This design was run with a modified .lib file in place of the original IHP SG13G2 PDK's. Gate delays, capacitances and power were changed (see the excerpt below), so these are not the results of the original IHP SG13G2. The PDK's .lef, .gds and wire RC files are unchanged.

## src/rtl/fb_pkg.sv

```systemverilog
// Shared constants and FSM encoding for the paddle frame-buffer writer.
package fb_pkg;

    localparam int unsigned SCREEN_X  = 128;
    localparam int unsigned SCREEN_Y  = 96;
    localparam int unsigned AW        = 14;
    localparam int unsigned DW        = 3;
    localparam logic [2:0]  BG_COLOR  = 3'b000;
    localparam logic [2:0]  PAD_COLOR = 3'b111;

    typedef enum logic [1:0] {
        StClear,
        StIdle,
        StErase,
        StDraw
    } fb_state_e;

endpackage

```

## src/rtl/paddle_fb_writer_if.sv

```systemverilog
// Write-port bundle between the paddle writer and the frame buffer, plus status.
interface paddle_fb_writer_if #(
    parameter int unsigned AW = 14,
    parameter int unsigned DW = 3,
    parameter int unsigned XW = 7
);

    logic [AW-1:0] mem_px_addr;
    logic [DW-1:0] mem_px_data;
    logic          px_wr;
    logic          busy;
    logic [XW-1:0] pad_x;

    modport master (
        output mem_px_addr,
        output mem_px_data,
        output px_wr,
        output busy,
        output pad_x
    );

    modport slave (
        input mem_px_addr,
        input mem_px_data,
        input px_wr,
        input busy,
        input pad_x
    );

endinterface

```

## src/rtl/frame_tick_gen.sv

```systemverilog
// Free-running divider: one-cycle tick when the count wraps at TICK_DIV-1.
module frame_tick_gen #(
    parameter int unsigned TICK_DIV = 416667
) (
    input  logic clk,
    input  logic rst,
    output logic tick
);

    localparam int unsigned    TW   = (TICK_DIV > 1) ? $clog2(TICK_DIV) : 1;
    localparam logic [TW-1:0]  LAST = TW'(TICK_DIV - 1);

    logic [TW-1:0] cnt_q, cnt_d;

    assign tick = (cnt_q == LAST);

    always_comb begin
        cnt_d = tick ? '0 : cnt_q + TW'(1);
    end

    always_ff @(posedge clk) begin
        if (!rst) begin
            cnt_q <= '0;
        end else begin
            cnt_q <= cnt_d;
        end
    end

endmodule

```

## src/rtl/paddle_fb_writer.sv

```systemverilog
// Clears the frame buffer, draws the paddle, then erases/redraws it on button moves.
module paddle_fb_writer #(
    parameter int unsigned       SCREEN_X  = fb_pkg::SCREEN_X,
    parameter int unsigned       SCREEN_Y  = fb_pkg::SCREEN_Y,
    parameter int unsigned       AW        = fb_pkg::AW,
    parameter int unsigned       DW        = fb_pkg::DW,
    parameter int unsigned       PAD_W     = 16,
    parameter int unsigned       PAD_H     = 4,
    parameter int unsigned       PAD_Y     = 88,
    parameter int unsigned       STEP      = 4,
    parameter int unsigned       TICK_DIV  = 416667,
    parameter logic [DW-1:0]     BG_COLOR  = fb_pkg::BG_COLOR,
    parameter logic [DW-1:0]     PAD_COLOR = fb_pkg::PAD_COLOR
) (
    input  logic                  clk,
    input  logic                  rst,
    input  logic                  btn_r,
    input  logic                  btn_l,
    paddle_fb_writer_if.master    fb
);

    import fb_pkg::*;

    localparam int unsigned    XW       = $clog2(SCREEN_X);
    localparam int unsigned    CW       = (PAD_W > 1) ? $clog2(PAD_W) : 1;
    localparam int unsigned    RW       = (PAD_H > 1) ? $clog2(PAD_H) : 1;
    localparam logic [AW-1:0]  LAST_PIX = AW'(SCREEN_X * SCREEN_Y - 1);
    localparam logic [CW-1:0]  LAST_COL = CW'(PAD_W - 1);
    localparam logic [RW-1:0]  LAST_ROW = RW'(PAD_H - 1);
    localparam logic [XW:0]    STEP_X   = (XW+1)'(STEP);
    localparam logic [XW:0]    MAX_X    = (XW+1)'(SCREEN_X - PAD_W);
    localparam logic [XW-1:0]  INIT_X   = XW'((SCREEN_X - PAD_W) / 2);

    logic            tick;
    logic [1:0]      r_sync_q, l_sync_q;
    logic            btn_r_s, btn_l_s;
    fb_state_e       state_q, state_d;
    logic [AW-1:0]   cnt_q, cnt_d;
    logic [CW-1:0]   col_q, col_d;
    logic [RW-1:0]   row_q, row_d;
    logic [XW-1:0]   pad_x_q, pad_x_d;
    logic [XW-1:0]   new_x_q, new_x_d;
    logic [XW-1:0]   move_x;
    logic [XW:0]     sum_x;
    logic            clr_last, rect_last;
    logic [AW-1:0]   row_abs, rect_addr;
    logic            wr_q, wr_d;
    logic [AW-1:0]   addr_q, addr_d;
    logic [DW-1:0]   data_q, data_d;

    frame_tick_gen #(
        .TICK_DIV (TICK_DIV)
    ) u_tick (
        .clk  (clk),
        .rst  (rst),
        .tick (tick)
    );

    always_ff @(posedge clk) begin
        if (!rst) begin
            r_sync_q <= '0;
            l_sync_q <= '0;
        end else begin
            r_sync_q <= {r_sync_q[0], btn_r};
            l_sync_q <= {l_sync_q[0], btn_l};
        end
    end

    assign btn_r_s = r_sync_q[1];
    assign btn_l_s = l_sync_q[1];

    // Target column, clamped to [0, SCREEN_X-PAD_W]; conflicting buttons cancel.
    always_comb begin
        sum_x  = {1'b0, pad_x_q} + STEP_X;
        move_x = pad_x_q;
        if (btn_r_s && !btn_l_s) begin
            move_x = (sum_x > MAX_X) ? MAX_X[XW-1:0] : sum_x[XW-1:0];
        end else if (btn_l_s && !btn_r_s) begin
            move_x = ({1'b0, pad_x_q} >= STEP_X) ? pad_x_q - STEP_X[XW-1:0] : '0;
        end
    end

    assign clr_last  = (cnt_q == LAST_PIX);
    assign rect_last = (col_q == LAST_COL) && (row_q == LAST_ROW);
    assign row_abs   = AW'(PAD_Y) + AW'(row_q);
    assign rect_addr = (row_abs << XW) + AW'(pad_x_q) + AW'(col_q);

    always_ff @(posedge clk) begin
        if (!rst) begin
            state_q <= StClear;
        end else begin
            state_q <= state_d;
        end
    end

    always_comb begin
        state_d = state_q;
        unique case (state_q)
            StClear: if (clr_last)                   state_d = StDraw;
            StIdle:  if (tick && move_x != pad_x_q)  state_d = StErase;
            StErase: if (rect_last)                  state_d = StDraw;
            StDraw:  if (rect_last)                  state_d = StIdle;
            default:                                 state_d = StClear;
        endcase
    end

    always_comb begin
        cnt_d   = cnt_q;
        col_d   = col_q;
        row_d   = row_q;
        pad_x_d = pad_x_q;
        new_x_d = new_x_q;
        unique case (state_q)
            StClear: cnt_d = cnt_q + AW'(1);
            StIdle: begin
                col_d = '0;
                row_d = '0;
                if (tick) new_x_d = move_x;
            end
            StErase, StDraw: begin
                if (rect_last) begin
                    col_d = '0;
                    row_d = '0;
                end else if (col_q == LAST_COL) begin
                    col_d = '0;
                    row_d = row_q + RW'(1);
                end else begin
                    col_d = col_q + CW'(1);
                end
                if (state_q == StErase && rect_last) pad_x_d = new_x_q;
            end
            default: ;
        endcase
    end

    always_ff @(posedge clk) begin
        if (!rst) begin
            cnt_q   <= '0;
            col_q   <= '0;
            row_q   <= '0;
            pad_x_q <= INIT_X;
            new_x_q <= INIT_X;
        end else begin
            cnt_q   <= cnt_d;
            col_q   <= col_d;
            row_q   <= row_d;
            pad_x_q <= pad_x_d;
            new_x_q <= new_x_d;
        end
    end

    // Write port is registered: the strobe lands one cycle after the state that issues it.
    always_comb begin
        wr_d   = 1'b0;
        addr_d = addr_q;
        data_d = data_q;
        unique case (state_q)
            StClear: begin
                wr_d   = 1'b1;
                addr_d = cnt_q;
                data_d = BG_COLOR;
            end
            StErase: begin
                wr_d   = 1'b1;
                addr_d = rect_addr;
                data_d = BG_COLOR;
            end
            StDraw: begin
                wr_d   = 1'b1;
                addr_d = rect_addr;
                data_d = PAD_COLOR;
            end
            default: ;
        endcase
    end

    always_ff @(posedge clk) begin
        if (!rst) begin
            wr_q   <= 1'b0;
            addr_q <= '0;
            data_q <= '0;
        end else begin
            wr_q   <= wr_d;
            addr_q <= addr_d;
            data_q <= data_d;
        end
    end

    assign fb.mem_px_addr = addr_q;
    assign fb.mem_px_data = data_q;
    assign fb.px_wr       = wr_q;
    assign fb.busy        = (state_q != StIdle) | wr_q;
    assign fb.pad_x       = pad_x_q;

endmodule
```

## src/flat_wrapper.sv

```systemverilog
// flat-port wrapper written by rule: the top's interface ports become plain ports
module paddle_fb_writer_flat import fb_pkg::*;
#(
    parameter int unsigned       SCREEN_X  = fb_pkg::SCREEN_X,
    parameter int unsigned       SCREEN_Y  = fb_pkg::SCREEN_Y,
    parameter int unsigned       AW        = fb_pkg::AW,
    parameter int unsigned       DW        = fb_pkg::DW,
    parameter int unsigned       PAD_W     = 16,
    parameter int unsigned       PAD_H     = 4,
    parameter int unsigned       PAD_Y     = 88,
    parameter int unsigned       STEP      = 4,
    parameter int unsigned       TICK_DIV  = 416667,
    parameter logic [DW-1:0]     BG_COLOR  = fb_pkg::BG_COLOR,
    parameter logic [DW-1:0]     PAD_COLOR = fb_pkg::PAD_COLOR
)
  (clk, rst, btn_r, btn_l, fb_mem_px_addr, fb_mem_px_data, fb_px_wr, fb_busy, fb_pad_x);
  paddle_fb_writer_if #(.AW(AW), .DW(DW)) fb_i ();
  input  logic clk;
  input  logic rst;
  input  logic btn_r;
  input  logic btn_l;
  output wire logic [$bits(fb_i.mem_px_addr)-1:0] fb_mem_px_addr;
  output wire logic [$bits(fb_i.mem_px_data)-1:0] fb_mem_px_data;
  output wire logic [$bits(fb_i.px_wr)-1:0] fb_px_wr;
  output wire logic [$bits(fb_i.busy)-1:0] fb_busy;
  output wire logic [$bits(fb_i.pad_x)-1:0] fb_pad_x;
  assign fb_mem_px_addr = fb_i.mem_px_addr;
  assign fb_mem_px_data = fb_i.mem_px_data;
  assign fb_px_wr = fb_i.px_wr;
  assign fb_busy = fb_i.busy;
  assign fb_pad_x = fb_i.pad_x;
  paddle_fb_writer #(.SCREEN_X(SCREEN_X), .SCREEN_Y(SCREEN_Y), .AW(AW), .DW(DW), .PAD_W(PAD_W), .PAD_H(PAD_H), .PAD_Y(PAD_Y), .STEP(STEP), .TICK_DIV(TICK_DIV), .BG_COLOR(BG_COLOR), .PAD_COLOR(PAD_COLOR)) u_core (.clk(clk), .rst(rst), .btn_r(btn_r), .btn_l(btn_l), .fb(fb_i));
endmodule
```

## config.mk

```make
export PLATFORM = ihp-sg13g2
export DESIGN_NAME = paddle_fb_writer_flat
export DESIGN_NICKNAME = d
export VERILOG_FILES = /design/src/rtl/fb_pkg.sv /design/src/rtl/paddle_fb_writer_if.sv /design/src/rtl/frame_tick_gen.sv /design/src/rtl/paddle_fb_writer.sv /design/src/flat_wrapper.sv
export SDC_FILE = /design/constraint.sdc
export NUM_CORES = 1
export LEC_CHECK = 0
export BUFFER_PORTS_ARGS = -buffer_cell sg13g2_buf_2
export CAP_MARGIN = 40
export CORE_ASPECT_RATIO = 2
export CORE_UTILIZATION = 60
export CTS_CLUSTER_SIZE = 5
export DETAILED_ROUTE_END_ITERATION = 7
export HOLD_SLACK_MARGIN = 0.05
export LIB_FILES = /design/modified/sg13g2_stdcell_typ_1p20V_25C.lib
export PLACE_DENSITY = 0.93
export REMOVE_ABC_BUFFERS = 1
export SYNTH_ARGS = -nofsm -noshare
export SYNTH_HDL_FRONTEND = slang
export SYNTH_SLANG_ARGS = --single-unit
```

## constraint.sdc

```tcl
create_clock -name clk -period 1.15 [get_ports clk]
set_input_delay 0.345 -clock clk [delete_from_list [all_inputs] [get_ports clk]]
set_output_delay 0.345 -clock clk [all_outputs]
set_load 0.03 [all_outputs]
```

## ihp-sg13g2_excerpts/config.mk

```make
# From ihp-sg13g2/config.mk (excerpt)
# The design's config.mk overrides what is set with ?=.
export DONT_USE_CELLS += \
sg13g2_lgcp_1 \
sg13g2_sighold \
sg13g2_slgcp_1 \
sg13g2_dfrbp_2
export MIN_ROUTING_LAYER    ?= Metal2
export MAX_ROUTING_LAYER    ?= Metal5
```

## ihp-sg13g2_excerpts/tech.lef

```lef
# From ihp-sg13g2/lef/sg13g2_tech.lef (excerpt)
LAYER Metal2
  TYPE ROUTING ;
  DIRECTION VERTICAL ;
  PITCH 0.48 ;
  WIDTH 0.20 ;
END Metal2
LAYER Metal3
  TYPE ROUTING ;
  DIRECTION HORIZONTAL ;
  PITCH 0.42 ;
  WIDTH 0.20 ;
END Metal3
LAYER Metal4
  TYPE ROUTING ;
  DIRECTION VERTICAL ;
  PITCH 0.48 ;
  WIDTH 0.20 ;
END Metal4
LAYER Metal5
  TYPE ROUTING ;
  DIRECTION HORIZONTAL ;
  PITCH 0.42 ;
  WIDTH 0.20 ;
END Metal5
# From ihp-sg13g2/lef/sg13g2_stdcell.lef (excerpt)
SITE CoreSite
  CLASS CORE ;
  SIZE 0.48 BY 3.78 ;
END CoreSite
```

## ihp-sg13g2_excerpts/setRC.tcl

```tcl
# From ihp-sg13g2/setRC.tcl (excerpt)
# Resistance in kohm and capacitance in pF, per um of wire. Final timing uses extracted values instead.
set_layer_rc -layer Metal2 -resistance 2.53519E-03 -capacitance 1.69121E-04
set_layer_rc -layer Metal3 -resistance 1.54329E-03 -capacitance 1.82832E-04
set_layer_rc -layer Metal4 -resistance 6.31424E-04 -capacitance 1.66454E-04
set_layer_rc -layer Metal5 -resistance 6.84051E-04 -capacitance 8.57431E-05
set_wire_rc -signal -resistance 2.07259E-03 -capacitance 1.73072E-04
set_wire_rc -clock -resistance 2.48603E-03 -capacitance 1.44812E-04
```

## ihp-sg13g2_excerpts/modified/cells.lib

```liberty
/* modified .lib (not the original values) */
/* Excerpt of the modified library that the flow read. It holds, for a selection of cell families,
   the type with the most total area after synthesis (run 1). Some cells of the worst setup path
   after layout (run 1) are included. Some of that path's arcs have their delay table, with only the
   index points near the path's slews and loads. The other tables are samples, cut to their first
   index points. Other cells, attributes and tables are omitted. */
/* /design/modified/sg13g2_stdcell_typ_1p20V_25C.lib (modified) */
library (sg13g2_stdcell_typ_1p20V_25C) {
  delay_model : table_lookup;
  capacitive_load_unit (1,pf);
  leakage_power_unit : "1pW";
  time_unit : "1ns";
  voltage_unit : "1V";
  nom_voltage : 1.2;
  power_lut_template (POWER_7x7ds1) {
    variable_1 : input_transition_time;
    variable_2 : total_output_net_capacitance;
  }
  lu_table_template (TIMING_DELAY_7x7ds1) {
    variable_1 : input_net_transition;
    variable_2 : total_output_net_capacitance;
  }
  power_lut_template (passive_POWER_7x1ds1) {
    variable_1 : input_transition_time;
  }
  cell (sg13g2_a21oi_1) {
    area : 9.072;
    cell_leakage_power : 135.083;
    pin (Y) {
      direction : "output";
      function : "!((A1*A2)+B1)";
    }
    pin (A1) {
      direction : "input";
      capacitance : 0.00226044;
    }
    pin (A2) {
      direction : "input";
      capacitance : 0.00228712;
    }
    pin (B1) {
      direction : "input";
      capacitance : 0.00215872;
    }
  }
  cell (sg13g2_a21oi_2) {
    area : 14.5152;
    pin (Y) {
      direction : "output";
      function : "!((A1*A2)+B1)";
      timing () {
        related_pin : "A1";
        timing_sense : negative_unate;
        timing_type : combinational;
        cell_fall (TIMING_DELAY_7x7ds1) {
          index_1 ("0.0186, 0.0966");
          index_2 ("0.001, 0.0468, 0.078");
          values ( \
            "0.0324851, 0.120266, 0.178042", \
            "0.0573515, 0.158094, 0.216285" \
          );
        }
      }
    }
    pin (A1) {
      direction : "input";
      capacitance : 0.00435978;
    }
    pin (A2) {
      direction : "input";
      capacitance : 0.00456021;
    }
    pin (B1) {
      direction : "input";
      capacitance : 0.00423008;
    }
  }
  cell (sg13g2_and3_1) {
    area : 12.7008;
    cell_leakage_power : 120.263;
    pin (X) {
      direction : "output";
      function : "(A*B*C)";
      timing () {
        related_pin : "C";
        timing_sense : positive_unate;
        timing_type : combinational;
        cell_fall (TIMING_DELAY_7x7ds1) {
          index_1 ("0.0186, 0.0966");
          index_2 ("0.001, 0.0234");
          values ( \
            "0.0566823, 0.104803", \
            "0.0882304, 0.13694" \
          );
        }
      }
    }
    pin (A) {
      direction : "input";
      capacitance : 0.00182572;
    }
    pin (B) {
      direction : "input";
      capacitance : 0.00181038;
    }
    pin (C) {
      direction : "input";
      capacitance : 0.00181619;
    }
  }
  cell (sg13g2_buf_1) {
    area : 7.2576;
    cell_leakage_power : 75.0156;
    pin (X) {
      direction : "output";
      function : "A";
      timing () {
        related_pin : "A";
        timing_sense : positive_unate;
        timing_type : combinational;
        cell_rise (TIMING_DELAY_7x7ds1) {
          index_1 ("0.0186, 0.0966");
          index_2 ("0.001, 0.0234, 0.039");
          values ( \
            "0.0273355, 0.0634233, 0.0873901", \
            "0.0456359, 0.0820754, 0.106081" \
          );
        }
      }
    }
    pin (A) {
      direction : "input";
      capacitance : 0.00158437;
    }
  }
  cell (sg13g2_dfrbpq_1) {
    area : 48.9888;
    cell_leakage_power : 602.409;
    pin (Q) {
      direction : "output";
      function : "IQ";
      timing () {
        related_pin : "CLK";
        timing_sense : non_unate;
        timing_type : rising_edge;
        cell_rise (TIMING_DELAY_7x7ds1) {
          index_1 ("0.0186, 0.0966, 0.174");
          index_2 ("0.001, 0.0234, 0.039, 0.0648");
          values ( \
            "0.143807, 0.203832, 0.243682, 0.309803", \
            "0.178372, 0.238926, 0.278883, 0.344674", \
            "0.201988, 0.26243, 0.302377, 0.368158" \
          );
        }
      }
    }
    pin (CLK) {
      direction : "input";
      capacitance : 0.0025758;
      internal_power () {
        rise_power (passive_POWER_7x1ds1) {
          index_1 ("0.0186, 0.0966");
          values ( \
            "0.00729089, 0.00703593" \
          );
        }
      }
    }
    pin (D) {
      direction : "input";
      capacitance : 0.00132025;
    }
    pin (RESET_B) {
      direction : "input";
      capacitance : 0.00473059;
    }
    ff (IQ,IQN) {
      clear : "RESET_B'";
      clocked_on : "CLK";
      next_state : "D";
    }
  }
  cell (sg13g2_inv_1) {
    area : 5.4432;
    cell_leakage_power : 37.1719;
    pin (Y) {
      direction : "output";
      function : "!(A)";
      timing () {
        related_pin : "A";
        timing_sense : negative_unate;
        timing_type : combinational;
        cell_rise (TIMING_DELAY_7x7ds1) {
          index_1 ("0.0186, 0.0966, 0.174");
          index_2 ("0.001, 0.0234, 0.039");
          values ( \
            "0.0185082, 0.0764072, 0.115323", \
            "0.0358501, 0.114641, 0.155108", \
            "0.0445134, 0.144927, 0.190113" \
          );
        }
      }
    }
    pin (A) {
      direction : "input";
      capacitance : 0.00229396;
    }
  }
  cell (sg13g2_mux2_1) {
    area : 18.144;
    cell_leakage_power : 165.047;
    pin (X) {
      direction : "output";
      function : "(!S*A0)+(S*A1)";
      timing () {
        related_pin : "A0";
        timing_sense : positive_unate;
        timing_type : combinational;
        cell_rise (TIMING_DELAY_7x7ds1) {
          index_1 ("0.0186, 0.0966");
          index_2 ("0.001, 0.0234, 0.039");
          values ( \
            "0.0443246, 0.0839456, 0.10885", \
            "0.0642493, 0.104057, 0.129016" \
          );
        }
      }
    }
    pin (A0) {
      direction : "input";
      capacitance : 0.00214102;
    }
    pin (A1) {
      direction : "input";
      capacitance : 0.00222115;
    }
    pin (S) {
      direction : "input";
      capacitance : 0.00388874;
    }
  }
  cell (sg13g2_nand2_1) {
    area : 7.2576;
    cell_leakage_power : 54.4346;
    pin (Y) {
      direction : "output";
      function : "!(A*B)";
      timing () {
        related_pin : "A";
        timing_sense : negative_unate;
        timing_type : combinational;
        cell_rise (TIMING_DELAY_7x7ds1) {
          index_1 ("0.0186, 0.0966, 0.174");
          index_2 ("0.001, 0.0234");
          values ( \
            "0.0149939, 0.0573278", \
            "0.0288457, 0.0854786", \
            "0.0357583, 0.107783" \
          );
        }
      }
    }
    pin (A) {
      direction : "input";
      capacitance : 0.00285707;
    }
    pin (B) {
      direction : "input";
      capacitance : 0.00294834;
    }
  }
  cell (sg13g2_nor2_1) {
    area : 7.2576;
    cell_leakage_power : 74.6312;
    pin (Y) {
      direction : "output";
      function : "!(A+B)";
      internal_power () {
        related_pin : "B";
        rise_power (POWER_7x7ds1) {
          index_1 ("0.0186, 0.0966");
          index_2 ("0.001, 0.0234, 0.039");
          values ( \
            "0.00161027, 0.00191146, 0.00191327", \
            "0.00155014, 0.00172886, 0.00175447" \
          );
        }
      }
    }
    pin (A) {
      direction : "input";
      capacitance : 0.00294946;
    }
    pin (B) {
      direction : "input";
      capacitance : 0.00283149;
    }
  }
  cell (sg13g2_nor3_1) {
    area : 9.072;
    pin (Y) {
      direction : "output";
      function : "!(A+B+C)";
      timing () {
        related_pin : "C";
        timing_sense : negative_unate;
        timing_type : combinational;
        cell_rise (TIMING_DELAY_7x7ds1) {
          index_1 ("0.0186, 0.0966, 0.174");
          index_2 ("0.001, 0.0234, 0.039");
          values ( \
            "0.0417772, 0.194486, 0.298313", \
            "0.0607453, 0.216843, 0.321077", \
            "0.0732623, 0.239892, 0.343888" \
          );
        }
      }
    }
    pin (A) {
      direction : "input";
      capacitance : 0.00292065;
    }
    pin (B) {
      direction : "input";
      capacitance : 0.00293159;
    }
    pin (C) {
      direction : "input";
      capacitance : 0.0028118;
    }
  }
  cell (sg13g2_o21ai_1) {
    area : 9.072;
    cell_leakage_power : 101.312;
    pin (Y) {
      direction : "output";
      function : "!((A1+A2)*B1)";
      timing () {
        related_pin : "A2";
        timing_sense : negative_unate;
        timing_type : combinational;
        cell_rise (TIMING_DELAY_7x7ds1) {
          index_1 ("0.0186, 0.0966");
          index_2 ("0.001, 0.0234, 0.039");
          values ( \
            "0.0555596, 0.205546, 0.307549", \
            "0.0835025, 0.239392, 0.34173" \
          );
        }
      }
    }
    pin (A1) {
      direction : "input";
      capacitance : 0.00246123;
    }
    pin (A2) {
      direction : "input";
      capacitance : 0.00243864;
    }
    pin (B1) {
      direction : "input";
      capacitance : 0.00234303;
    }
  }
  cell (sg13g2_or2_1) {
    area : 9.072;
    cell_leakage_power : 79.2775;
    pin (X) {
      direction : "output";
      function : "(A+B)";
    }
    pin (A) {
      direction : "input";
      capacitance : 0.00244406;
    }
    pin (B) {
      direction : "input";
      capacitance : 0.00227415;
    }
  }
  cell (sg13g2_or3_1) {
    area : 12.7008;
    pin (X) {
      direction : "output";
      function : "(A+B+C)";
      timing () {
        related_pin : "B";
        timing_sense : positive_unate;
        timing_type : combinational;
        cell_fall (TIMING_DELAY_7x7ds1) {
          index_1 ("0.0966, 0.174");
          index_2 ("0.001, 0.0234");
          values ( \
            "0.157835, 0.233842", \
            "0.178941, 0.256546" \
          );
        }
      }
    }
    pin (A) {
      direction : "input";
      capacitance : 0.00256829;
    }
    pin (B) {
      direction : "input";
      capacitance : 0.00250235;
    }
    pin (C) {
      direction : "input";
      capacitance : 0.00237905;
    }
  }
  cell (sg13g2_tiehi) {
    area : 7.2576;
    cell_leakage_power : 34.8397;
    pin (L_HI) {
      direction : "output";
      function : "1";
    }
  }
  cell (sg13g2_xnor2_1) {
    area : 14.5152;
    cell_leakage_power : 200.61;
    pin (Y) {
      direction : "output";
      function : "!(A^B)";
      timing () {
        related_pin : "A";
        timing_sense : non_unate;
        timing_type : combinational;
        cell_rise (TIMING_DELAY_7x7ds1) {
          index_1 ("0.0186, 0.0966");
          index_2 ("0.001, 0.0234, 0.039");
          values ( \
            "0.0375333, 0.128626, 0.190679", \
            "0.0565371, 0.150822, 0.213127" \
          );
        }
      }
      internal_power () {
        related_pin : "B";
        rise_power (POWER_7x7ds1) {
          index_1 ("0.0186, 0.0966");
          index_2 ("0.001, 0.0234");
          values ( \
            "0.00596599, 0.0059412", \
            "0.0057131, 0.00583134" \
          );
        }
      }
    }
    pin (A) {
      direction : "input";
      capacitance : 0.00483474;
    }
    pin (B) {
      direction : "input";
      capacitance : 0.00437595;
    }
  }
}
```

Results with the modified .lib:
Use of the excerpt's cells after synthesis (run 1)
Instances and area: dfrbpq_1 (number 75, area 3674.2 um2); nor2_1 (number 51, area 370.1 um2); xnor2_1 (number 24, area 348.4 um2); nand2_1 (number 43, area 312.1 um2); a21oi_1 (number 34, area 308.4 um2); buf_1 (number 41, area 297.6 um2); o21ai_1 (number 28, area 254.0 um2); mux2_1 (number 9, area 163.3 um2); and3_1 (number 11, area 139.7 um2); nor3_1 (number 14, area 127.0 um2); inv_1 (number 13, area 70.8 um2); or2_1 (number 6, area 54.4 um2); or3_1 (number 3, area 38.1 um2); a21oi_2 (number 2, area 29.0 um2); tiehi (number 1, area 7.3 um2); other types (22) (number 118, area 1375.2 um2); all cells (number 473, area 7569.6 um2).

Cell delays on the worst setup path of the routed design (run 1)
Loads are pin plus wire capacitance. Wire resistance can move a delay away from a plain table lookup.

Path type: reg2reg. Launch clock arrival: 0.1254 ns.

Arc by arc: dfrbpq_1 (arc CLK->Q, edge in and out rise->rise, wire delay to the input 0.0000 ns, input slew 0.0119 ns, load capacitance 0.0308 pF, cell delay 0.2195 ns, arrival at the output 0.3448 ns); a22oi_1 (arc B1->Y, edge in and out rise->fall, wire delay to the input 0.0008 ns, input slew 0.1201 ns, load capacitance 0.0127 pF, cell delay 0.1143 ns, arrival at the output 0.4600 ns); o21ai_1 (arc A2->Y, edge in and out fall->rise, wire delay to the input 0.0002 ns, input slew 0.0918 ns, load capacitance 0.0028 pF, cell delay 0.0946 ns, arrival at the output 0.5547 ns); buf_1 (arc A->X, edge in and out rise->rise, wire delay to the input 0.0000 ns, input slew 0.0707 ns, load capacitance 0.0157 pF, cell delay 0.0633 ns, arrival at the output 0.6181 ns); a21oi_2 (arc A1->Y, edge in and out rise->fall, wire delay to the input 0.0001 ns, input slew 0.0398 ns, load capacitance 0.0395 pF, cell delay 0.1152 ns, arrival at the output 0.7334 ns); or3_1 (arc B->X, edge in and out fall->fall, wire delay to the input 0.0013 ns, input slew 0.1174 ns, load capacitance 0.0052 pF, cell delay 0.1777 ns, arrival at the output 0.9125 ns); and3_1 (arc C->X, edge in and out fall->fall, wire delay to the input 0.0000 ns, input slew 0.0408 ns, load capacitance 0.0116 pF, cell delay 0.0883 ns, arrival at the output 1.0008 ns); nor3_1 (arc C->Y, edge in and out fall->rise, wire delay to the input 0.0002 ns, input slew 0.0383 ns, load capacitance 0.0048 pF, cell delay 0.0724 ns, arrival at the output 1.0735 ns).

Arrival time: 1.0735 ns. Data required time: 1.1526 ns. Path slack: 0.0791 ns.

Results with the modified .lib:
==> out/qor.csv, run 1 <==
stage;metric;value;unit
status;status;finished with violations;
status;failing checks;fanout limit;
pwr;clock network power share;50.8;%
finish;nets;591;
timing;min Tclk post-route;1.07;ns
floorplanning;die span in y;194;um
yosys;number of library cell types mapped by synthesis;37;
global_route;antenna violations before repair;0;
critical_path;Critical Path Max Stage Delay;0.22;ns
pwr;peak supply drop;9180;uV
cts;CTS sink cnt;75;
finish;layout cell share with drive strength beyond 1;10.7;%
floorplanning;# IOs;30;
floorplanning;Initial Util;62.0;%
timing;Worst Skew;0.00518;ns
timing;setup TNS;0;ns
cts;Clock Latency Late Sink;0.13;ns
yosys;post-synthesis sequential area ratio;48.5;%
floorplanning;core area;12200;sq um
min_path;hold crit path type;reg2reg;
pwr;switching power;0.831;mW
timing;Final Cycle Share;93.1;%
timing;RSZ-0062 raised after global routing;no;
pwr;internal power;4.20;mW
global_route;GRT Util Overall;9.39;%
yosys;area leader, netlist;dfrbpq_1;
critical_path;CP endpoint kind;flip-flop;
critical_path;crit path max fanout;6;
floorplanning;die footprint;22200;sq um
place;placed insts;566;
yosys;Warnings, synthesis;1;
drt;drt pass-1 iters;5;
yosys;top cells by area, synth;dfrbpq_1, nor2_1, xnor2_1;
critical_path;Worst EP arrival;1.07;ns
min_path;Hold Path Origin;u_core.r_sync_q[0];
floorplanning;Tap Count;0;
drt;wire length per cell;24.1;um
pwr;combinational power share;2.3;%
timing;fin. max-slew vios;0;
yosys;top-count cell post-synth;dfrbpq_1;
run;Max Cap Viol;0;
yosys;cells after synthesis;473;
critical_path;origin of the critical flop-to-flop path;u_core.fb.pad_x[1];
drt;Post-Route WL;14200;um
yosys;Primary FF master, synth;dfrbpq_1;
yosys;synthesized area;7570;sq um
timing;max_slew headroom;90.9;%
pwr;static leakage;192;nW
finish;ANT cells;0;
cts;CTS root buffer;buf_8;
cts;H-Tree Depth;4;
place;DP Area;8220;sq um
timing;max-fanout violation count;1;
cts;Worst-path clk slew;0.01;ns
pwr;sequential power share;46.9;%
finish;fillers;483;
drt;vias per cell;6.11;
global_route;GRT overflow;0;
timing;Fin Hold WS;0.227;ns
drt;post-route ant nets;0;
floorplanning;standard-cell row count;41;
critical_path;Critical path origin;u_core.fb.pad_x[1];
yosys;Yosys top cell area share;48.5;%
finish;synthesis-to-layout area growth;19.8;%
timing;Hold Fails Final Rpt;0;
drt;Vias;3602;
finish;design area;9060;sq um
finish;Reg area;3680;sq um
cts;worst-case clock buffer depth;2;
timing;Least-Margin Pin Slew;0.227;ns
drt;1st-iter DRT viols;314;
yosys;average instance area after synthesis;16.0;sq um
global_route;largest net degree at the start of global routing;17;
timing;Fmax achieved;0.934;GHz
pwr;Power Density;555;nW/um^2
floorplanning;DIE WIDTH;114;um
cts;Num CTS Buffers;17;
global_route;first-pass GRT wire length;22400;um
critical_path;Worst setup SP type;flip-flop;
critical_path;delay-heaviest family, CP;simple AND/OR/NAND/NOR gates;
global_route;vias in the first global route;3311;
drt;DRC violations left;0;
place;post-DP HPWL;10300;um
critical_path;cells along the critical path;a22oi_1, o21ai_1, buf_1, a21oi_2, or3_1, and3_1, nor3_1;
yosys;FF+latch count, synth;75;
critical_path;Critical-path top delay cell;dfrbpq_1;
critical_path;critical setup path kind;reg2reg;
pwr;Net Sw Frac;16.5;%
critical_path;CP Buf/Inv Count;1;
place;gpl congestion;0.463;
cts;CTS tree;built;
place;Port-buffer cells;29;
yosys;synth cell count leaders;dfrbpq_1, nor2_1, nand2_1;
finish;Finished Layout Cells;590;
finish;area of the multi-input gates;3380;sq um
critical_path;critical path data required time;1.15;ns
finish;fin util;74.3;%
timing;final setup vio count;0;
## power groups by stage
stage / clock [mW] / sequential (mW) / combinational, mW
finish: 2.55 / 2.36 / 0.117
global route: 2.68 / 2.36 / 0.133
CTS: 2.58 / 2.36 / 0.110
detailed placement: 0 / 2.37 / 0.109
global placement: 0 / 2.36 / 0.105
floorplan: 0 / 2.37 / 0.0673
## stage by stage
| step | power (mW) | setup slack, ns |
|---|---|---|
| 3_3_place_gp | 2.47 | 0.152 |
| 3_5_place_dp | 2.48 | 0.111 |
| 2_1_floorplan | 2.44 | 0.0183 |
| 6_report | 5.03 | 0.0791 |
| 4_1_cts | 5.05 | 0.0740 |
| 5_1_grt | 5.17 | 0.0115 |
## state kept, by name (all words and copies together) (netlist names), 4 cells and up
name	cells
u_core.fb.pad_x	7
u_core.u_tick.cnt_q	19
u_core.col_q	4
u_core.fb.mem_px_addr	14
u_core.cnt_q	14
u_core.new_x_q	7
## metal layers
layer   vias to the layer above  GRT usage (%)  part of all wire [%]  wire length, um
Metal5                        -              0                  0.32               46
Metal4                        4          0.943                   9.6             1360
Metal2                     1631           28.8                    59             8350
Metal1                     1787              -                     -                -
Metal3                      180           9.92                    31             4450
## cell families after synthesis
logic type / synth area share [%]
flops: 48.5
xor+xnor: 9.01
compound gates: 8.65
other cells: 0.0959
mux: 2.42
simple gates: 24.6
buf+inv: 6.69
## final cells by class
class	count	share of cell area, %
tie	75	6.00
multi-input combinational	334	37.3
clock buffer	22	9.07
inverter	13	0.781
timing repair buffer	71	6.29
sequential	75	40.6
## layout by cell type (no fill, tap or decap), types with 8 or more instances in the layout
master    Yosys  final
xor2_1       23     23
nand3_1      24     24
a21oi_1      34     34
nand2b_1     10     10
buf_1        41     41
and2_1       15     15
xnor2_1      24     24
nor2_1       51     51
inv_1        13     13
nand2_1      43     43
o21ai_1      28     28
mux2_1        9      9
nor2b_1       8      8
buf_2         6     30
nor3_1       14     14
tiehi         1     75
and3_1       11     11
buf_16        1     16
dfrbpq_1     75     74
## path summary, 6_finish.rpt
path | end | slack (ns) | depth (start not counted)
worst max-delay path | u_core.fb.mem_px_addr[4] | 0.08 | 7
worst max register to register | u_core.fb.mem_px_addr[4] | 0.08 | 7
worst min-delay path | u_core.r_sync_q[1] | 0.23 | 1
worst min register to register | u_core.r_sync_q[1] | 0.23 | 1
## repair_timing
action,4_1_cts,5_1_grt
setup endpoints to repair,0,2
gates resized for setup,0,1
hold buffers,0,0
setup buffers,0,2
## worst reg2reg max path, delay by kind of cell (launching register included)
| family | cells | stage delay, ns |
|---|---|---|
| AOI/OAI and AO/OA | 3 | 0.33 |
| buffers and inverters | 1 | 0.06 |
| DFF | 1 | 0.22 |
| and+or+nand+nor | 3 | 0.34 |
(Power assumes the default switching activity.)
==> run 2: changes to the inputs <==
- clock period: 1.15 -> 1.1 ns (I/O delays scaled with it)
Results with the modified .lib:
==> run 2 against run 1 <==
  * The run still ends with fanout limit unresolved
  * Sequential cell count did not move
  * Routed wire length rose by 1.1%
  * Critical path type unchanged
  * Total power rose by 5.1%
  * Count of clock-buffer cells in the layout did not move
  * Via count rose by 0.39%
  * Hold slack got worse by 0.0018 ns
==> out/qor.csv, run 2 (synthesized netlist as in run 1, its figures left out) <==
stage;metric;value;unit;change
status;status;finished with violations;;
status;failing checks;fanout limit;;
global_route;GRT overflow;0;;unchanged
floorplanning;Tap Count;0;;unchanged
place;Port-buffer cells;29;;unchanged
drt;Vias;3616;;+0.39%
critical_path;Worst setup SP type;flip-flop;;
place;gpl congestion;0.463;;about the same
pwr;static leakage;186;nW;-2.8%
cts;Worst-path clk slew;0.01;ns;about the same
timing;Least-Margin Pin Slew;0.202;ns;-0.0248 ns
timing;max_slew headroom;91.9;%;+0.99 points
floorplanning;Initial Util;62.0;%;unchanged
global_route;vias in the first global route;3384;;+2.2%
floorplanning;DIE WIDTH;114;um;unchanged
drt;post-route ant nets;0;;unchanged
finish;fin util;74.9;%;+0.55 points
timing;Final Cycle Share;93.8;%;+0.70 points
drt;DR WL Metal3;4420;um;-0.76%
drt;Metal4 WL post-DR;1240;um;-8.6%
pwr;Power Density;579;nW/um^2;+4.3%
floorplanning;standard-cell row count;41;;unchanged
drt;DRC violations left;0;;unchanged
timing;max-fanout violation count;1;;unchanged
finish;max reg flops;19;;unchanged
drt;1st-iter DRT viols;284;;-9.6%
drt;vias per cell;6.04;;-1.1%
finish;nets;600;;+1.5%
timing;fin. max-slew vios;0;;unchanged
critical_path;Reg-to-Reg End;u_core.new_x_q[6];;
cts;CTS root buffer;buf_8;;
floorplanning;die footprint;22200;sq um;unchanged
min_path;Hold EP;u_core.r_sync_q[1];;
global_route;antenna violations before repair;0;;unchanged
critical_path;origin of the critical flop-to-flop path;u_core.u_tick.cnt_q[2];;
min_path;Hold Path Cell Cnt;1;;unchanged
finish;Biggest register;u_core.u_tick.cnt_q;;
pwr;peak supply drop;5080;uV;-45%
drt;routed length on Metal2;8700;um;+4.2%
global_route;GRT Util Overall;9.33;%;-0.061 points
finish;most frequent cells in the layout;dfrbpq_1, tiehi, nor2_1, buf_1, nand2_1;;
critical_path;Worst EP arrival;1.05;ns;-0.02 ns
cts;H-Tree Depth;4;;unchanged
finish;ANT cells;0;;unchanged
timing;Hold Fails Final Rpt;0;;unchanged
timing;min Tclk post-route;1.03;ns;-0.0388 ns
run;Max Cap Viol;0;;unchanged
floorplanning;# IOs;30;;unchanged
global_route;largest net degree at the start of global routing;17;;unchanged
cts;CTS sink cnt;75;;unchanged
critical_path;critical path data required time;1.12;ns;-0.03 ns
floorplanning;core area;12200;sq um;unchanged
place;placed insts;573;;+1.2%
critical_path;CP endpoint kind;flip-flop;;
floorplanning;die span in y;194;um;unchanged
pwr;Pwr Total;5.29;mW;+5.1%
global_route;first-pass GRT wire length;22200;um;-0.71%
drt;drt pass-1 iters;5;;unchanged
drt;Post-Route WL;14400;um;+1.1%
critical_path;R2R Setup Slk;0.07;ns;about the same
cts;Num CTS Buffers;17;;unchanged
drt;wire length per cell;24.0;um;-0.45%
min_path;Hold Path Origin;u_core.r_sync_q[0];;
min_path;hold crit path type;reg2reg;;
finish;layout cell share with drive strength beyond 1;10.7;%;about the same
finish;synthesis-to-layout area growth;20.6;%;
timing;final setup vio count;0;;unchanged
critical_path;critical setup path kind;reg2reg;;
critical_path;crit path max fanout;6;;unchanged
timing;Worst Skew;0.00327;ns;-0.00191 ns
cts;worst-case clock buffer depth;2;;unchanged
cts;CTS tree;built;;
timing;RSZ-0062 raised after global routing;no;;
cts;Clock Latency Late Sink;0.13;ns;about the same
finish;fillers;503;;+4.1%
finish;Finished Layout Cells;599;;+1.5%
place;post-DP HPWL;10400;um;+1.6%
timing;Fmax achieved;0.969;GHz;+3.8%
critical_path;Reg2Reg Depth;8;;+1
-- run 2: cell types whose count changed in the layout (fill, tap and decap cells not counted) --
cell	previous run	this run
dfrbpq_1	74	75
buf_1	41	48
buf_2	30	32
dfrbpq_2	1	0
-- run 2: repair_timing --
| item | CTS | global route |
|---|---|---|
| hold buffers | 0 | 0 |
| setup buffers | 0 | 4 |
| endpoints found under the hold margin | 0 | 0 |
| resized for setup | 0 | 0 |
| setup endpoints to repair | 0 | 6 |
-- run 2: how the worst max path moves through the flow --
stage	startpoint	cells past startpoint	to	slack, ns
2_1_floorplan	u_core.state_q[0]	5	u_core.state_q[1]	-0.02
3_3_place_gp	u_core.u_tick.cnt_q[2]	7	u_core.new_x_q[1]	0.14
3_5_place_dp	u_core.u_tick.cnt_q[2]	7	u_core.new_x_q[1]	0.05
4_1_cts	u_core.u_tick.cnt_q[2]	7	u_core.new_x_q[1]	0.007
5_1_grt	u_core.state_q[0]	4	fb_busy	0.01
6_report	u_core.u_tick.cnt_q[2]	8	u_core.new_x_q[6]	0.07
-- run 2: cell type report --
type	instances	area, sq um	area share [%]
clock buffers	22	822	9.00
inverters	13	70.8	0.775
multi-input cells	334	3380	37.0
flip-flops and latches	75	3670	40.2
tie cells	75	544	5.96
repair buffers	80	639	6.99
-- run 2: power by group --
| group | switching, mW | internal, mW | total [mW] |
|---|---|---|---|
| Combinational | 0.0904 | 0.0340 | 0.124 |
| Clock | 0.790 | 1.91 | 2.70 |
| Sequential | 0.0143 | 2.45 | 2.46 |
| Total | 0.895 | 4.39 | 5.29 |
-- run 2: metal layers --
metal / global-route usage [%] / vias to the layer above / part of all wire, %
Metal2: 28.0 / 1652 / 61
Metal3: 10.2 / 174 / 31
Metal5: 0 / - / 0
Metal4: 1.19 / 0 / 8.6
Metal1: - / 1790 / -
-- run 2: worst max-delay path, stage by stage (launching register included) --
cell and delay (ns):
dfrbpq_1 0.19, or4_1 0.22, nor4_2 0.08, nand4_1 0.08, buf_2 0.05, nor3_2 0.07, buf_2 0.07, mux2_2 0.10
and2_1 0.06
-- run 2: stage by stage --
step                setup WS, ns  setup TNS [ns]  hold WS, ns  area (sq um)
floorplan                -0.0192         -0.0358        0.219          7670
global placement           0.138               0        0.220          8280
detailed placement        0.0485               0        0.222          8280
CTS                      0.00739               0        0.225          9100
global route              0.0126               0        0.228          9130
finish                    0.0679               0        0.225          9130
==> run 3: changes to the inputs <==
- RECOVER_POWER: not set -> 100
Results with the modified .lib:
==> run 3 against run 2 <==
  * Count of clock-buffer cells in the layout stayed put
  * The flow still finishes with violations (fanout limit)
  * Combinational power about the same
  * Die area did not move
  * Register-to-register slack about the same
  * Critical endpoint unchanged
  * Largest power group unchanged
  * Clock power about the same
  * Global-route usage unchanged
  * Maximum frequency fell by 0.27%
  * Sequential share of layout area is 0.23 points higher
==> out/qor.csv, run 3 (synthesized netlist as in run 1, its figures left out) <==
stage;metric;value;unit;change
floorplanning;Initial Util;62.0;%;unchanged
floorplanning;core area;12200;sq um;unchanged
floorplanning;standard-cell row count;41;;unchanged
drt;1st-iter DRT viols;263;;-7.4%
global_route;antenna violations before repair;0;;unchanged
drt;drt pass-1 iters;5;;unchanged
timing;fin. max-slew vios;0;;unchanged
finish;nets;600;;unchanged
critical_path;critical setup path kind;reg2reg;;
place;gpl congestion;0.463;;unchanged
floorplanning;Tap Count;0;;unchanged
cts;Num CTS Buffers;17;;unchanged
floorplanning;die footprint;22200;sq um;unchanged
global_route;vias in the first global route;3384;;unchanged
drt;routed length on Metal2;8590;um;-1.3%
place;post-DP HPWL;10400;um;unchanged
place;Port-buffer cells;29;;unchanged
critical_path;Reg2Reg Depth;8;;unchanged
critical_path;R2R Setup Slk;0.07;ns;about the same
drt;Top Layer Used;Metal5;;
cts;post-CTS sizing;0;;unchanged
critical_path;cells along the critical path;or4_1, nor4_2, nand4_1, buf_1, nor3_2, buf_2, mux2_2, and2_1;;
critical_path;origin of the critical flop-to-flop path;u_core.u_tick.cnt_q[2];;
timing;Least-Margin Pin Slew;0.197;ns;-0.00541 ns
drt;vias per cell;6.02;;-0.36%
timing;Hold Fails Final Rpt;0;;unchanged
cts;Clock Latency Late Sink;0.13;ns;about the same
critical_path;Critical-path top delay cell;or4_1;;
timing;RSZ-0062 raised after global routing;no;;
critical_path;Worst setup endpoint;u_core.new_x_q[6];;
finish;max reg flops;19;;unchanged
timing;Fmax achieved;0.966;GHz;-0.27%
timing;Worst Skew;0.00402;ns;+0.000752 ns
global_route;first-pass GRT wire length;22200;um;unchanged
pwr;Power Density;582;nW/um^2;+0.52%
pwr;peak supply drop;5090;uV;about the same
cts;CTS tree;built;;
finish;Biggest register;u_core.u_tick.cnt_q;;
drt;DR WL Metal3;4350;um;-1.6%
drt;Metal4 WL post-DR;1320;um;+6.1%
critical_path;Critical Path Max Stage Delay;0.22;ns;about the same
finish;most frequent cells in the layout;buf_1, dfrbpq_1, tiehi, nor2_1, nand2_1;;
floorplanning;die span in y;194;um;unchanged
cts;Worst-path clk slew;0.01;ns;about the same
run;Max Cap Viol;0;;unchanged
floorplanning;# IOs;30;;unchanged
cts;CTS root buffer;buf_8;;
timing;Final Cycle Share;94.1;%;+0.25 points
critical_path;Worst EP arrival;1.05;ns;about the same
timing;Fin Hold WS;0.225;ns;-0.00000300 ns
critical_path;delay-heaviest family, CP;simple AND/OR/NAND/NOR gates;;
finish;ANT cells;0;;unchanged
timing;final setup vio count;0;;unchanged
min_path;hold crit path type;reg2reg;;
finish;fillers;519;;+3.2%
critical_path;critical path depth;8;;unchanged
global_route;largest net degree at the start of global routing;17;;unchanged
timing;min Tclk post-route;1.03;ns;+0.00276 ns
finish;layout cell share with drive strength beyond 1;6.01;%;-4.7 points
drt;post-route ant nets;0;;unchanged
floorplanning;DIE WIDTH;114;um;unchanged
critical_path;Critical path origin;u_core.u_tick.cnt_q[2];;
critical_path;CP Buf/Inv Count;2;;unchanged
critical_path;Worst setup SP type;flip-flop;;
status;status;finished with violations;;
global_route;GRT Util Overall;9.33;%;unchanged
timing;max_slew headroom;92.1;%;+0.22 points
critical_path;CP endpoint kind;flip-flop;;
drt;DRC violations left;0;;unchanged
cts;CTS sink cnt;75;;unchanged
finish;design area;9080;sq um;-0.58%
global_route;GRT overflow;0;;unchanged
critical_path;critical path data required time;1.12;ns;about the same
cts;worst-case clock buffer depth;2;;unchanged
timing;max-fanout violation count;1;;unchanged
drt;Vias;3603;;-0.36%
status;failing checks;fanout limit;;
drt;Post-Route WL;14300;um;-0.50%
place;DP Area;8280;sq um;unchanged
cts;H-Tree Depth;4;;unchanged
finish;synthesis-to-layout area growth;19.9;%;
critical_path;crit path max fanout;6;;unchanged
pwr;static leakage;186;nW;-0.34%
critical_path;Reg-to-Reg End;u_core.new_x_q[6];;
drt;wire length per cell;23.9;um;-0.50%
run 3: worst reg2reg max path, stage delays in order (launching register included):
cell and delay, ns:
dfrbpq_1 0.19, or4_1 0.22, nor4_2 0.08, nand4_1 0.08
buf_1 0.06, nor3_2 0.07, buf_2 0.06, mux2_2 0.10
and2_1 0.06
run 3: routing by layer:
layer	vias up	global-route usage [%]
Metal5	-	0
Metal4	3	1.19
Metal3	172	10.2
Metal2	1636	28.0
Metal1	1792	-
run 3: worst min-delay path by stage:
| stage | slack (ns) | depth (start not counted) | to | start |
|---|---|---|---|---|
| after CTS | 0.22 | 1 | u_core.r_sync_q[1] | u_core.r_sync_q[0] |
| after global routing | 0.23 | 1 | u_core.r_sync_q[1] | u_core.r_sync_q[0] |
| after detailed placement | 0.22 | 1 | u_core.r_sync_q[1] | u_core.r_sync_q[0] |
| final | 0.22 | 1 | u_core.r_sync_q[1] | u_core.r_sync_q[0] |
| after floorplan | 0.22 | 1 | u_core.l_sync_q[1] | u_core.l_sync_q[0] |
| after global placement | 0.22 | 1 | u_core.l_sync_q[1] | u_core.l_sync_q[0] |
run 3: where the power goes:
part	total (mW)	internal (mW)	switching, mW
combinational	0.122	0.0324	0.0899
sequential	2.46	2.45	0.0141
clock	2.70	1.91	0.789
run 3: cell type report:
class                           instances  area (sq um)  area share, %
Clock buffer                           22           822           9.05
Inverter                               13          70.8          0.779
Multi-Input combinational cell        334          3380           37.2
Sequential cell                        75          3670           40.5
Tie cell                               75           544           6.00
Timing Repair Buffer                   80           590           6.49
run 3: timing repair:
action	4_1_cts	5_1_grt
endpoints found under the setup margin	0	6
hold buffers	0	0
setup buffers	0	4
run 3: through the flow:
stage | worst slack [ns] | cells | TNS, ns | power, mW | utilization (%)
6_report | 0.0651 | 599 | 0 | 5.28 | 74.4
5_1_grt | 0.0159 | 599 | 0 | 5.43 | 74.4
4_1_cts | 0.00739 | 595 | 0 | 5.30 | 74.6
3_5_place_dp | 0.0485 | 573 | 0 | 2.59 | 67.8
3_3_place_gp | 0.138 | 573 | 0 | 2.58 | 67.8
2_1_floorplan | -0.0192 | 497 | -0.0358 | 2.55 | -
